## src/rtl/pipeline_control_unit_pkg.sv

```systemverilog
// ---------------------------------------------------------------------------
// pcu_pkg : shared definitions for the pipeline control unit.
//   - pcu_state_e      : FSM state encodings (0..7; 8..15 are illegal)
//   - PC_SEL_*         : one-hot program-counter load selects
//   - CALL_LOW_DEFAULT : low bits of the injected interrupt call word
//   - CNT_W            : drain counter width (RET_DRAIN up to 15)
//   - pc_sel_for_state : Moore PC load select for a given state
// ---------------------------------------------------------------------------
package pcu_pkg;

    typedef enum logic [3:0] {
        S_NORMAL   = 4'd0,
        S_HALT     = 4'd1,
        S_IRQ      = 4'd2,
        S_STALL_F  = 4'd3,
        S_STALL_D  = 4'd4,
        S_RET      = 4'd5,
        S_RET_LOAD = 4'd6,
        S_BRANCH   = 4'd7
    } pcu_state_e;

    localparam logic [3:0] PC_SEL_BRANCH = 4'b0001;
    localparam logic [3:0] PC_SEL_INC    = 4'b0010;
    localparam logic [3:0] PC_SEL_INT    = 4'b0100;
    localparam logic [3:0] PC_SEL_RET    = 4'b1000;

    localparam logic [17:0] CALL_LOW_DEFAULT = 18'h00042;

    localparam int CNT_W = 4;

    // Every state not explicitly redirecting the PC keeps incrementing it.
    function automatic logic [3:0] pc_sel_for_state(input pcu_state_e st);
        logic [3:0] sel;
        case (st)
            S_IRQ:      sel = PC_SEL_INT;
            S_RET_LOAD: sel = PC_SEL_RET;
            S_BRANCH:   sel = PC_SEL_BRANCH;
            default:    sel = PC_SEL_INC;
        endcase
        return sel;
    endfunction

endpackage

```

## src/rtl/pipeline_control_unit_if.sv

```systemverilog
// ---------------------------------------------------------------------------
// pipeline_control_unit_if : decode requests in, pipeline control out.
//   master : the decode/execute side driving requests and observing controls
//   slave  : the control unit itself
// Requests : ret, reti, halt, fetch_stl_req, dec_stl_req, take_branch_target,
//            irq_req, irq_mask, int_vector_base
// Controls : stall_fetch, stall_decode, prog_cntr_load_sel, inst_word_sel,
//            new_inst_word, prog_cntr_int_addr, irq_ack, int_active,
//            control_state
// ---------------------------------------------------------------------------
interface pipeline_control_unit_if #(
    parameter int ADDR_W  = 14,
    parameter int INST_W  = 32,
    parameter int NUM_IRQ = 4
);
    logic                ret;
    logic                reti;
    logic                halt;
    logic                fetch_stl_req;
    logic                dec_stl_req;
    logic                take_branch_target;
    logic [NUM_IRQ-1:0]  irq_req;
    logic [NUM_IRQ-1:0]  irq_mask;
    logic [ADDR_W-1:0]   int_vector_base;

    logic                stall_fetch;
    logic                stall_decode;
    logic [3:0]          prog_cntr_load_sel;
    logic                inst_word_sel;
    logic [INST_W-1:0]   new_inst_word;
    logic [ADDR_W-1:0]   prog_cntr_int_addr;
    logic [NUM_IRQ-1:0]  irq_ack;
    logic                int_active;
    logic [3:0]          control_state;

    modport master (
        output ret, reti, halt, fetch_stl_req, dec_stl_req, take_branch_target,
               irq_req, irq_mask, int_vector_base,
        input  stall_fetch, stall_decode, prog_cntr_load_sel, inst_word_sel,
               new_inst_word, prog_cntr_int_addr, irq_ack, int_active,
               control_state
    );

    modport slave (
        input  ret, reti, halt, fetch_stl_req, dec_stl_req, take_branch_target,
               irq_req, irq_mask, int_vector_base,
        output stall_fetch, stall_decode, prog_cntr_load_sel, inst_word_sel,
               new_inst_word, prog_cntr_int_addr, irq_ack, int_active,
               control_state
    );
endinterface

```

## src/rtl/pipeline_control_unit_irq_priority_encoder.sv

```systemverilog
// ---------------------------------------------------------------------------
// irq_priority_encoder : picks the lowest-index pending interrupt channel.
//   pending_i : pending (requested, enabled, not blocked) channels
//   valid_o   : at least one channel pending
//   index_o   : winning channel (0 when nothing pending)
// ---------------------------------------------------------------------------
module irq_priority_encoder #(
    parameter  int NUM_IRQ = 4,
    localparam int IDX_W   = (NUM_IRQ > 1) ? $clog2(NUM_IRQ) : 1
) (
    input  logic [NUM_IRQ-1:0] pending_i,
    output logic               valid_o,
    output logic [IDX_W-1:0]   index_o
);

    // Scan from the top down so the lowest pending index is the last write.
    always_comb begin
        valid_o = |pending_i;
        index_o = '0;
        for (int i = NUM_IRQ - 1; i >= 0; i--) begin
            index_o = pending_i[i] ? IDX_W'(i) : index_o;
        end
    end

endmodule

```

## src/rtl/pipeline_control_unit.sv

```systemverilog
// ---------------------------------------------------------------------------
// pipeline_control_unit : pipeline hazard/control FSM with vectored,
// prioritised, maskable interrupts (no nesting while an ISR is active).
//   clock  : core clock, all state updates on the falling edge
//   nreset : synchronous active-low reset
//   ctl    : request/control bundle (slave side), see the interface file
// All outputs are registered Moore values derived from the next state and
// the next latched channel, so they change only on the state-update edge.
// ---------------------------------------------------------------------------
import pcu_pkg::*;

module pipeline_control_unit #(
    parameter int                        ADDR_W     = 14,
    parameter int                        INST_W     = 32,
    parameter int                        NUM_IRQ    = 4,
    parameter int                        VEC_STRIDE = 4,
    parameter int                        RET_DRAIN  = 2,
    parameter logic [INST_W-ADDR_W-1:0]  CALL_LOW   = CALL_LOW_DEFAULT
) (
    input logic                    clock,
    input logic                    nreset,
    pipeline_control_unit_if.slave ctl
);

    localparam int CH_W = (NUM_IRQ > 1) ? $clog2(NUM_IRQ) : 1;

    // FSM and bookkeeping state
    pcu_state_e           state_q,  state_d;
    logic [CNT_W-1:0]     cnt_q,    cnt_d;
    logic [CH_W-1:0]      ch_q,     ch_d;
    logic                 active_q, active_d;
    logic                 reti_q,   reti_d;     // current return is a reti

    // Registered outputs
    logic                 stall_fetch_q,  stall_fetch_d;
    logic                 stall_decode_q, stall_decode_d;
    logic [3:0]           pc_sel_q,       pc_sel_d;
    logic                 iws_q,          iws_d;
    logic [INST_W-1:0]    word_q,         word_d;
    logic [ADDR_W-1:0]    int_addr_q,     int_addr_d;
    logic [NUM_IRQ-1:0]   ack_q,          ack_d;

    logic [NUM_IRQ-1:0]   pending_s;
    logic                 irq_valid_s;
    logic [CH_W-1:0]      irq_idx_s;
    logic [ADDR_W-1:0]    vector_s;

    // An active ISR blocks every channel so interrupts never nest.
    assign pending_s = ctl.irq_req & ctl.irq_mask & {NUM_IRQ{~active_q}};

    irq_priority_encoder #(.NUM_IRQ(NUM_IRQ)) u_prio (
        .pending_i (pending_s),
        .valid_o   (irq_valid_s),
        .index_o   (irq_idx_s)
    );

    // Next-state, drain counter, channel latch and ISR-active tracking.
    always_comb begin
        state_d  = state_q;
        cnt_d    = cnt_q;
        ch_d     = ch_q;
        active_d = active_q;
        reti_d   = reti_q;
        case (state_q)
            S_NORMAL: begin
                if (ctl.ret || ctl.reti) begin
                    // reti dominates when both are decoded together
                    state_d = S_RET;
                    cnt_d   = CNT_W'(RET_DRAIN - 1);
                    reti_d  = ctl.reti;
                end else if (ctl.halt) begin
                    state_d = S_HALT;
                end else if (ctl.take_branch_target) begin
                    state_d = S_BRANCH;
                end else if (ctl.fetch_stl_req) begin
                    state_d = S_STALL_F;
                end else if (ctl.dec_stl_req) begin
                    state_d = S_STALL_D;
                end else if (irq_valid_s) begin
                    state_d = S_IRQ;
                    ch_d    = irq_idx_s;
                end else begin
                    state_d = S_NORMAL;
                end
            end
            S_HALT: begin
                if (irq_valid_s) begin
                    state_d = S_IRQ;
                    ch_d    = irq_idx_s;
                end else begin
                    state_d = S_HALT;
                end
            end
            S_IRQ: begin
                state_d  = S_NORMAL;
                active_d = 1'b1;
            end
            S_STALL_F: begin
                if (irq_valid_s) begin
                    state_d = S_IRQ;
                    ch_d    = irq_idx_s;
                end else begin
                    state_d = S_NORMAL;
                end
            end
            S_STALL_D: begin
                if (ctl.dec_stl_req) begin
                    state_d = S_STALL_D;
                end else if (irq_valid_s) begin
                    state_d = S_IRQ;
                    ch_d    = irq_idx_s;
                end else begin
                    state_d = S_NORMAL;
                end
            end
            S_RET: begin
                // every other request is ignored while draining
                if (cnt_q == CNT_W'(0)) begin
                    state_d = S_RET_LOAD;
                end else begin
                    cnt_d = cnt_q - CNT_W'(1);
                end
            end
            S_RET_LOAD: begin
                state_d = S_NORMAL;
                if (reti_q) begin
                    active_d = 1'b0;
                end else begin
                    active_d = active_q;
                end
            end
            S_BRANCH: begin
                state_d = S_NORMAL;
            end
            default: begin
                state_d = S_NORMAL;
            end
        endcase
    end

    // Vector address wraps within ADDR_W by construction of the widths.
    assign vector_s = ctl.int_vector_base + (ADDR_W'(ch_d) * ADDR_W'(VEC_STRIDE));

    // Moore output values for the state being entered.
    always_comb begin
        stall_fetch_d  = 1'b0;
        stall_decode_d = 1'b0;
        pc_sel_d       = pc_sel_for_state(state_d);
        iws_d          = 1'b0;
        word_d         = '0;
        int_addr_d     = '0;
        ack_d          = '0;
        case (state_d)
            S_HALT, S_STALL_F, S_RET: begin
                stall_fetch_d = 1'b1;
                iws_d         = 1'b1;
            end
            S_STALL_D: begin
                stall_fetch_d  = 1'b1;
                stall_decode_d = 1'b1;
                iws_d          = 1'b1;
            end
            S_IRQ: begin
                iws_d       = 1'b1;
                word_d      = {vector_s, CALL_LOW};
                int_addr_d  = vector_s;
                ack_d[ch_d] = 1'b1;
            end
            S_RET_LOAD, S_BRANCH: begin
                iws_d = 1'b1;
            end
            default: begin
                iws_d = 1'b0;
            end
        endcase
    end

    // State and output registers, synchronous reset on the falling edge.
    always_ff @(negedge clock) begin
        if (!nreset) begin
            state_q        <= S_NORMAL;
            cnt_q          <= '0;
            ch_q           <= '0;
            active_q       <= 1'b0;
            reti_q         <= 1'b0;
            stall_fetch_q  <= 1'b0;
            stall_decode_q <= 1'b0;
            pc_sel_q       <= PC_SEL_INC;
            iws_q          <= 1'b0;
            word_q         <= '0;
            int_addr_q     <= '0;
            ack_q          <= '0;
        end else begin
            state_q        <= state_d;
            cnt_q          <= cnt_d;
            ch_q           <= ch_d;
            active_q       <= active_d;
            reti_q         <= reti_d;
            stall_fetch_q  <= stall_fetch_d;
            stall_decode_q <= stall_decode_d;
            pc_sel_q       <= pc_sel_d;
            iws_q          <= iws_d;
            word_q         <= word_d;
            int_addr_q     <= int_addr_d;
            ack_q          <= ack_d;
        end
    end

    assign ctl.stall_fetch        = stall_fetch_q;
    assign ctl.stall_decode       = stall_decode_q;
    assign ctl.prog_cntr_load_sel = pc_sel_q;
    assign ctl.inst_word_sel      = iws_q;
    assign ctl.new_inst_word      = word_q;
    assign ctl.prog_cntr_int_addr = int_addr_q;
    assign ctl.irq_ack            = ack_q;
    assign ctl.int_active         = active_q;
    assign ctl.control_state      = state_q;

endmodule

```

## src/flat_wrapper.sv

```systemverilog
// flat-port wrapper written by rule: the top's interface ports become plain ports
module pipeline_control_unit_flat 
#(
    parameter int                        ADDR_W     = 14,
    parameter int                        INST_W     = 32,
    parameter int                        NUM_IRQ    = 4,
    parameter int                        VEC_STRIDE = 4,
    parameter int                        RET_DRAIN  = 2,
    parameter logic [INST_W-ADDR_W-1:0]  CALL_LOW   = CALL_LOW_DEFAULT
)
  (clock, nreset, ctl_ret, ctl_reti, ctl_halt, ctl_fetch_stl_req, ctl_dec_stl_req, ctl_take_branch_target, ctl_irq_req, ctl_irq_mask, ctl_int_vector_base, ctl_stall_fetch, ctl_stall_decode, ctl_prog_cntr_load_sel, ctl_inst_word_sel, ctl_new_inst_word, ctl_prog_cntr_int_addr, ctl_irq_ack, ctl_int_active, ctl_control_state);
  pipeline_control_unit_if #(.ADDR_W(ADDR_W), .INST_W(INST_W), .NUM_IRQ(NUM_IRQ)) ctl_i ();
  input logic clock;
  input logic nreset;
  input wire logic [$bits(ctl_i.ret)-1:0] ctl_ret;
  input wire logic [$bits(ctl_i.reti)-1:0] ctl_reti;
  input wire logic [$bits(ctl_i.halt)-1:0] ctl_halt;
  input wire logic [$bits(ctl_i.fetch_stl_req)-1:0] ctl_fetch_stl_req;
  input wire logic [$bits(ctl_i.dec_stl_req)-1:0] ctl_dec_stl_req;
  input wire logic [$bits(ctl_i.take_branch_target)-1:0] ctl_take_branch_target;
  input wire logic [$bits(ctl_i.irq_req)-1:0] ctl_irq_req;
  input wire logic [$bits(ctl_i.irq_mask)-1:0] ctl_irq_mask;
  input wire logic [$bits(ctl_i.int_vector_base)-1:0] ctl_int_vector_base;
  output wire logic [$bits(ctl_i.stall_fetch)-1:0] ctl_stall_fetch;
  output wire logic [$bits(ctl_i.stall_decode)-1:0] ctl_stall_decode;
  output wire logic [$bits(ctl_i.prog_cntr_load_sel)-1:0] ctl_prog_cntr_load_sel;
  output wire logic [$bits(ctl_i.inst_word_sel)-1:0] ctl_inst_word_sel;
  output wire logic [$bits(ctl_i.new_inst_word)-1:0] ctl_new_inst_word;
  output wire logic [$bits(ctl_i.prog_cntr_int_addr)-1:0] ctl_prog_cntr_int_addr;
  output wire logic [$bits(ctl_i.irq_ack)-1:0] ctl_irq_ack;
  output wire logic [$bits(ctl_i.int_active)-1:0] ctl_int_active;
  output wire logic [$bits(ctl_i.control_state)-1:0] ctl_control_state;
  assign ctl_i.ret = ctl_ret;
  assign ctl_i.reti = ctl_reti;
  assign ctl_i.halt = ctl_halt;
  assign ctl_i.fetch_stl_req = ctl_fetch_stl_req;
  assign ctl_i.dec_stl_req = ctl_dec_stl_req;
  assign ctl_i.take_branch_target = ctl_take_branch_target;
  assign ctl_i.irq_req = ctl_irq_req;
  assign ctl_i.irq_mask = ctl_irq_mask;
  assign ctl_i.int_vector_base = ctl_int_vector_base;
  assign ctl_stall_fetch = ctl_i.stall_fetch;
  assign ctl_stall_decode = ctl_i.stall_decode;
  assign ctl_prog_cntr_load_sel = ctl_i.prog_cntr_load_sel;
  assign ctl_inst_word_sel = ctl_i.inst_word_sel;
  assign ctl_new_inst_word = ctl_i.new_inst_word;
  assign ctl_prog_cntr_int_addr = ctl_i.prog_cntr_int_addr;
  assign ctl_irq_ack = ctl_i.irq_ack;
  assign ctl_int_active = ctl_i.int_active;
  assign ctl_control_state = ctl_i.control_state;
  pipeline_control_unit #(.ADDR_W(ADDR_W), .INST_W(INST_W), .NUM_IRQ(NUM_IRQ), .VEC_STRIDE(VEC_STRIDE), .RET_DRAIN(RET_DRAIN), .CALL_LOW(CALL_LOW)) u_core (.clock(clock), .nreset(nreset), .ctl(ctl_i));
endmodule
```

## config.mk

```make
export PLATFORM = ihp-sg13g2
export DESIGN_NAME = pipeline_control_unit_flat
export DESIGN_NICKNAME = d
export VERILOG_FILES = /design/src/rtl/pipeline_control_unit_pkg.sv /design/src/rtl/pipeline_control_unit_if.sv /design/src/rtl/pipeline_control_unit_irq_priority_encoder.sv /design/src/rtl/pipeline_control_unit.sv /design/src/flat_wrapper.sv
export SDC_FILE = /design/constraint.sdc
export NUM_CORES = 1
export LEC_CHECK = 0
export ABC_AREA = 1
export BUFFER_PORTS_ARGS = -buffer_cell sg13g2_buf_4
export CAP_MARGIN = 20
export CORE_MARGIN = 30
export CORE_UTILIZATION = 35
export CTS_CLUSTER_DIAMETER = 80
export DETAILED_ROUTE_END_ITERATION = 8
export GPL_TIMING_DRIVEN = 0
export SLEW_MARGIN = 20
export SYNTH_ARGS = -nofsm -noshare
export SYNTH_HDL_FRONTEND = slang
export SYNTH_SLANG_ARGS = --single-unit
```

## constraint.sdc

```tcl
create_clock -name clock -period 2.09 [get_ports clock]
set_input_delay 0.418 -clock clock [delete_from_list [all_inputs] [get_ports clock]]
set_output_delay 0.418 -clock clock [all_outputs]
set_load 0.05 [all_outputs]
```

* After elaboration in Yosys (flattened, before gate mapping)
Index checks and enable logic that the tools add are counted.
W data, S select, Z words.
** Cells by class
- Mux-type cells :: 32
- Bitwise operators :: 3
- $lt $le $gt $ge :: 2
- Reduce and logical (&&, ||, !) cells :: 14
- $mul :: 0
- Add/subtract/negate cells :: 2
- Equality and inequality tests :: 16
- Shift-type cells :: 0
- Divide/modulo/power cells :: 0
** Operator list (count)
- $mux W4 :: 8
- $eq A4 B3 Y1 const B :: 7
- $mux W2 :: 12
- $pmux W4 S5 :: 1
- $eq A4 B2 Y1 const B :: 4
- $add A14 B4 Y14 :: 1
- $pmux W4 S3 :: 1
- $and A4 B4 Y4 :: 2
- $eq A4 B1 Y1 const B :: 2
- $logic_not A4 Y1 :: 2
- $pmux W4 S2 :: 1
- $reduce_or A4 Y1 :: 2
- $mux W7 :: 1
- $reduce_or A7 Y1 :: 1
- $pmux W2 S3 :: 1
- $reduce_and A2 Y1 :: 3
- $mux W1 :: 5
- $ne A2 B1 Y1 const B :: 2
- $reduce_bool A2 Y1 :: 2
- $sub A4 B1 Y4 const B :: 1
- $lt A2 B3 Y1 const B :: 1
- $reduce_and A3 Y1 :: 1
- $demux W1 S2 :: 1
- $ge A2 B1 Y1 const B :: 1
- 6 further kinds :: 6
** Word-level totals
- Bits in writable memories :: 0
- Output and inout bits :: 62
- Register bits :: 55
- Bits in latches :: 0
- Word-level logic and storage cells :: 81
- Input port bits :: 30
- ROM bits :: 0
- Memories kept :: 0

* Longest topological paths before layout
Gate-level depths: netlist of the first run.
- Word-level depth :: 17
- Depth in mapped cells :: 20

* Modules after synthesis
From an unflattened synthesis of the first run, not the netlist that was laid out.
** Second synthesis, totals
- Cell total of the unflattened synthesis :: 237
- Area total of the unflattened synthesis :: 3427.3 um^2
** By module, submodules not included
- pipeline_control_unit :: instances 1, area each 3367.5 um^2, cells an instance 230, sequential area each 1812.6 um^2
- irq_priority_encoder :: instances 1, area each 59.9 um^2, cells an instance 7, sequential area each 0.0 um^2

==> results of run 1 <==
timing repair:
item	CTS	global route
hold buffers	0	0
endpoints found under the setup margin	32	47
pin swaps	21	22
setup buffers	43	30
resized for setup	46	80
state kept, by name (all words and copies together) (netlist names):
signal and flops:
u_core.ctl.new_inst_word 15, u_core.ctl.stall_fetch 1, u_core.cnt_q 4, u_core.ctl.stall_decode 1
u_core.ctl.inst_word_sel 1, u_core.ctl.control_state 3, u_core.reti_q 1, u_core.ctl.prog_cntr_load_sel 4
u_core.ctl.int_active 1, u_core.ch_q 2, u_core.ctl.irq_ack 4
cells in the final DEF (no fill, tap or decap), types with 6 or more instances in the layout:
| cell type | instances |
|---|---|
| tielo | 17 |
| nor2_2 | 23 |
| a21oi_1 | 9 |
| tiehi | 37 |
| buf_1 | 58 |
| inv_1 | 61 |
| a21oi_2 | 6 |
| nand3_1 | 8 |
| dfrbpq_1 | 32 |
| nor3_2 | 14 |
| buf_8 | 28 |
| nand2_2 | 25 |
| nand2_1 | 21 |
| o21ai_1 | 8 |
| nor2_1 | 19 |
| buf_2 | 17 |
| buf_4 | 62 |
| inv_2 | 9 |
final timing paths:
| kind | from | to | cells past startpoint | slack [ps] |
|---|---|---|---|---|
| hold / removal | u_core.cnt_q[3] | u_core.cnt_q[3] | 2 | 280 |
| hold reg to reg | u_core.cnt_q[3] | u_core.cnt_q[3] | 2 | 280 |
| setup / recovery | ctl_fetch_stl_req | u_core.ctl.new_inst_word[21] | 25 | -980 |
| setup reg to reg | u_core.ctl.control_state[1] | u_core.ctl.new_inst_word[30] | 20 | 30 |
through the flow:
| step | area (sq um) | util [%] | power (mW) | std cells |
|---|---|---|---|---|
| after detailed placement | 5110 | 51.8 | 2.45 | 386 |
| after global routing | 6480 | 65.7 | 3.54 | 483 |
| after floorplan | 4020 | - | 2.07 | 310 |
| final | 6480 | 65.7 | 3.37 | 483 |
| after CTS | 6030 | 61.2 | 3.12 | 474 |
| after global placement | 5090 | 51.7 | 2.43 | 384 |
logic make-up (layout without fill, tap and decap cells):
logic type	Yosys count	count (layout)	synth area share (%)
and+or+nand+nor	127	127	30.0
buffers and inverters	67	240	12.1
DFF	37	37	50.9
AOI/OAI and AO/OA	25	25	6.62
other	2	54	0.408
area by class of cell:
class	instances	area, sq um	area share [%]
timing repair buffer	130	1900	29.4
clock inverter	40	218	3.36
sequential	37	1820	28.1
tie	54	392	6.05
multi-input combinational	152	1570	24.2
clock buffer	9	131	2.02
buffer	29	238	3.67
inverter	32	209	3.22
per-layer routing:
metal / GRT usage (%) / wire length [um]
Metal3: 7.31 / 3880
Metal4: 0 / 312
Metal5: 0 / 0
Metal2: 14.1 / 6140
power by group:
| part | total, mW | internal [mW] | switching, mW |
|---|---|---|---|
| clock | 0.483 | 0.218 | 0.265 |
| combinational | 1.63 | 0.751 | 0.874 |
| sequential | 1.26 | 1.18 | 0.0730 |
worst register-to-register path, stage by stage (launching register included):
cell and delay (ps):
dfrbpq_2 220, nor2_2 90, inv_2 50, nor2_2 120
inv_2 80, nor2_2 90, nor2b_2 50, buf_1 60
nor2b_2 80, nand2_2 40, nand2_2 50, nand2_2 50
nand3_1 120, nand2_2 70, nand3_1 130, nor3_2 100
nand3_1 140, nor3_2 170, buf_1 110, o21ai_1 60
nor2b_1 50
==> run metrics, run 1 <==
hold_ws 277 ps; Final #Nets around 500; PortBufs 74; worst path bufs/invs 14; CP arrival 2120 ps; yosys warns 1; chip width 161 um; vias in the first global route 2,087; drt wl/cell 21.4 um; Clk pin slew, worst setup/hold paths approximately 30 ps; failing checks negative setup slack; PwrDens 519 nW/um^2; Tapcell Cnt 0; status finished with violations; total gr overflow 0; Synth cell types 23; maxcap violations 0; most numerous cell in the Yosys netlist nand2_1; crit path max fanout 3; DP Worst Slack -1280 ps; Die Area roughly 26,000 sq um; Worst setup SP type input pin; Rows 26; initial drt markers 89; initial core utilization 36.1%; first-pass detailed-route iteration total 4; Area Growth Syn to Fin 82.0%; worst vdd ir 7.22 mV; first-pass GRT wire length about 15 mm; Avg Inst Size Synth about 14 sq um; layout cell share with drive strength beyond 1 41.2%; Tot GR Track Use just over 5%; Clock Sinks 37; Clock Path Buffers 2; Final Worst Setup Slack -979 ps; area leader, netlist dfrbpq_1; Synth area leaders dfrbpq_1 51%, nand2_1 8.2%, nor2_1 7.3%; worst skew pair latency 230 ps; Die Span Y 161 um; Yosys reg bits 37; Fin. Hold Viols 0; skew final 16.3 ps; Post-Syn Area 3560 sq um; final wirelength 10.3 mm; max incr delay on CP approximately 110 ps; worst relative slew slack 82.9%; core outline area ~9900 sq um; Via-to-Cell Ratio 4.42; CTS tree done; RePlAce Congestion between 0.5 and 0.6; largest net degree at the start of global routing 9; ANT nets after route 0; # fillers 530; CTS H-tree lvls 3; CTS root buf buf_4; top cell type's share of synthesized area 50.9%; Final setup violation count 30; Primary FF master, synth dfrbpq_1; Num CTS Buffers 9; Top cell by count, worst path buf_1; # IOs 92; count of final max-slew check failures 0; antenna violations before repair 0; Via Count between 2,000 and 2,500; register area share after synthesis 50.9%; # diodes 0; Leak roughly 260 nW; Post-DP HPWL between 7 and 8 mm; max-fanout violation count 0; RSZ-0062 raised after global routing yes; synth cell count leaders 40 x nand2_1, 37 x dfrbpq_1, 36 x nor2_1; crit path kind input pin to flip-flop; Worst Max-Slew Pin Slew 429 ps; Min-Delay Path Class flip-flop to flip-flop; Crit. End Element flip-flop; CP max stage cell nor2_2; setup TNS -14,870 ps; DRC 0; worst endpoint required time 1140 ps; Syn Inst Count 258; cell family with most CP delay buffers and inverters
Power figures use the tool's default switching activity.
==> run 2, diff against run 1 <==
--- a/config.mk
+++ b/config.mk
@@ -8,11 +8,11 @@
 export ABC_AREA = 1
 export BUFFER_PORTS_ARGS = -buffer_cell sg13g2_buf_4
 export CAP_MARGIN = 20
-export CORE_MARGIN = 30
 export CORE_UTILIZATION = 35
-export CTS_CLUSTER_DIAMETER = 80
+export CTS_CLUSTER_DIAMETER = 60
 export DETAILED_ROUTE_END_ITERATION = 8
 export GPL_TIMING_DRIVEN = 0
+export PLACE_DENSITY_LB_ADDON = 0.15
 export SLEW_MARGIN = 20
 export SYNTH_ARGS = -nofsm -noshare
 export SYNTH_HDL_FRONTEND = slang
==> run 2 against run 1 <==
Net effect:
- the run still ends with negative setup slack unresolved
- largest cell class unchanged
- sequential share of layout area increased by 0.54 points
- core utilization decreased by 1.3 points
- first-iteration DRC count increased by 26%
- highest routed layer unchanged
- design area decreased by 2.0%
- hold slack improved by 9.0 ps
- critical path depth decreased by 6
- largest power group unchanged
- global-route usage increased by 1.4 points
- sequential cell count unchanged
- non-clock buffer count decreased by 14
- total power decreased by 2.1%
- setup slack improved by 54 ps
- wire length decreased by 18%
==> run metrics, run 2 (same netlist as run 1, synthesis figures left out) <==
first-pass GRT wire length about 13 mm; worst skew pair latency 220 ps; Die Area 18,500 sq um; total gr overflow 0; # fillers 544; vias in the first global route 2,105; max incr delay on CP ~170 ps; combinational power share 47.6%; antenna violations before repair 0; Final #Nets between 400 and 500; switching pwr 1.18 mW; Tapcell Cnt 0; Leak 266 nW; final wirelength roughly 8.5 mm; crit path kind input pin to flip-flop; Worst Max-Slew Pin Slew 412 ps; largest net degree at the start of global routing 9; worst vdd ir 6.64 mV; Core Util, Final between 60 and 70%; most common cell after layout, fill and taps aside buf_4; cell family with most CP delay simple AND/OR/NAND/NOR gates; Final Worst Setup Slack -925 ps; most frequent cells in the layout 63 x buf_4, 61 x inv_1, 51 x buf_1, 37 x tiehi, 33 x dfrbpq_1; Top cell by count, worst path nor2_2; ANT nets after route 0; RSZ-0062 raised after global routing yes; Min-Delay Path Class flip-flop to flip-flop; first-pass detailed-route iteration total 4; DP Area 5110 sq um; worst relative slew slack between 80% and 90%; # IOs 92; PwrDens a little over 500 nW/um^2; reg2reg setup slack 20 ps; multi-input logic area 1550 sq um; failing checks negative setup slack; Rows 26; Worst setup SP type input pin; Largest register FFs 15; crit path max fanout 4; # diodes 0; Clock Sinks 37; core outline area about 9900 sq um; chip width ~140 um; CP arrival 2070 ps; Clk pin slew, worst setup/hold paths approximately 30 ps; Final setup violation count 30; initial core utilization 36.1%; Storage cell area 1820 sq um; count of final max-slew check failures 0; Clock Path Buffers 2; Int Pwr roughly 2.1 mW; Area Growth Syn to Fin 78.3%; worst path bufs/invs 1; maxcap violations 0; Crit. End Element flip-flop; Tot GR Track Use 6.56%; Clk pwr share about 14%; Post-DP HPWL 6.30 mm; initial drt markers 112; drt wl/cell 18.1 um; Fin. Hold Viols 0; Die Span Y 136 um; worst endpoint required time roughly 1100 ps; CTS H-tree lvls 3; DRC 0; status finished with violations; Seq pwr share 37.9%; crit path cell chain buf_16 > nor2_2 > nand2_2 > nor2_2 > nor2_2 > nor2b_2 > nor2_2 > nor2_2 > nand3_1 > nand2_1 > nand3_1 > nand2_2 > nand3_1 > nor3_2 > nand3_1 > nor3_2 > nand2_2 > nand2b_2 > nor2b_2; CTS tree done; Num CTS Buffers 9; RePlAce Congestion a little over 0.5; post-route cell area 6350 sq um; skew final 8.51 ps; CTS root buf buf_4; CP max stage cell nand3_1; Via-to-Cell Ratio 4.28; max-fanout violation count 0; DP Worst Slack -1260 ps; PortBufs 74; Via Count ~2,000; hold_buf cts 0; layout cell share with drive strength beyond 1 around 40%; switching share of power a little over a third
==> run 2: worst paths after layout <==
path                          startpoint                            to  cells after the start
max                              ctl_ret  u_core.ctl.new_inst_word[31]                     19
min                      u_core.cnt_q[3]               u_core.cnt_q[3]                      2
min reg2reg              u_core.cnt_q[3]               u_core.cnt_q[3]                      2
max reg2reg  u_core.ctl.control_state[0]  u_core.ctl.new_inst_word[31]                     20
==> run 2: what timing repair did <==
action,CTS,global route
resized for setup,41,70
endpoints found under the setup margin,30,47
hold endpoints to repair,0,0
setup buffers,61,27
pin swaps,17,20
==> run 2: power by group through the flow <==
stage	combinational [mW]	clock [mW]	sequential, mW
after floorplan	0.538	0.0774	1.45
after global placement	1.10	0.0774	1.24
final	1.57	0.476	1.25
after CTS	1.35	0.483	1.24
after detailed placement	1.11	0.0774	1.24
after global routing	1.68	0.543	1.26
==> run 2: routing by layer <==
metal	share of wire [%]	GRT usage [%]	routed length, um
Metal2	62	18.3	5300
Metal3	36	9.08	3090
Metal4	1.2	0	99
Metal5	0	0	0
==> run 2: area by class of cell <==
type	instances	area share [%]
flip-flops and latches	37	28.6
repair buffers	116	28.4
multi-input cells	152	24.4
tie cells	54	6.17
plain buffers	29	3.60
clock inverters	40	3.43
inverters	32	3.28
clock buffers	9	2.06
==> run 2: through the flow <==
stage	cells	hold WS, ps	total power, mW	setup TNS [ps]
after floorplan	310	252	2.07	-9960
after global placement	384	268	2.42	-17770
after detailed placement	386	279	2.44	-19080
after CTS	480	287	3.07	-16180
after global routing	469	310	3.49	-15460
final	469	286	3.30	-13350
==> run 2: worst reg2reg max path, stage by stage, from the launching register on <==
cell	delay (ps)
dfrbpq_1	210
nor2_2	100
inv_2	50
nor2_2	110
inv_2	80
nor2_2	90
nor2b_2	60
buf_1	70
nor2b_2	80
nand2_2	40
nand2_2	50
nand2_2	50
nand3_1	110
nand2_2	60
nand3_1	120
nor3_2	110
nand3_1	170
nor3_2	170
nand2_2	90
nand2b_2	40
nor2b_2	90
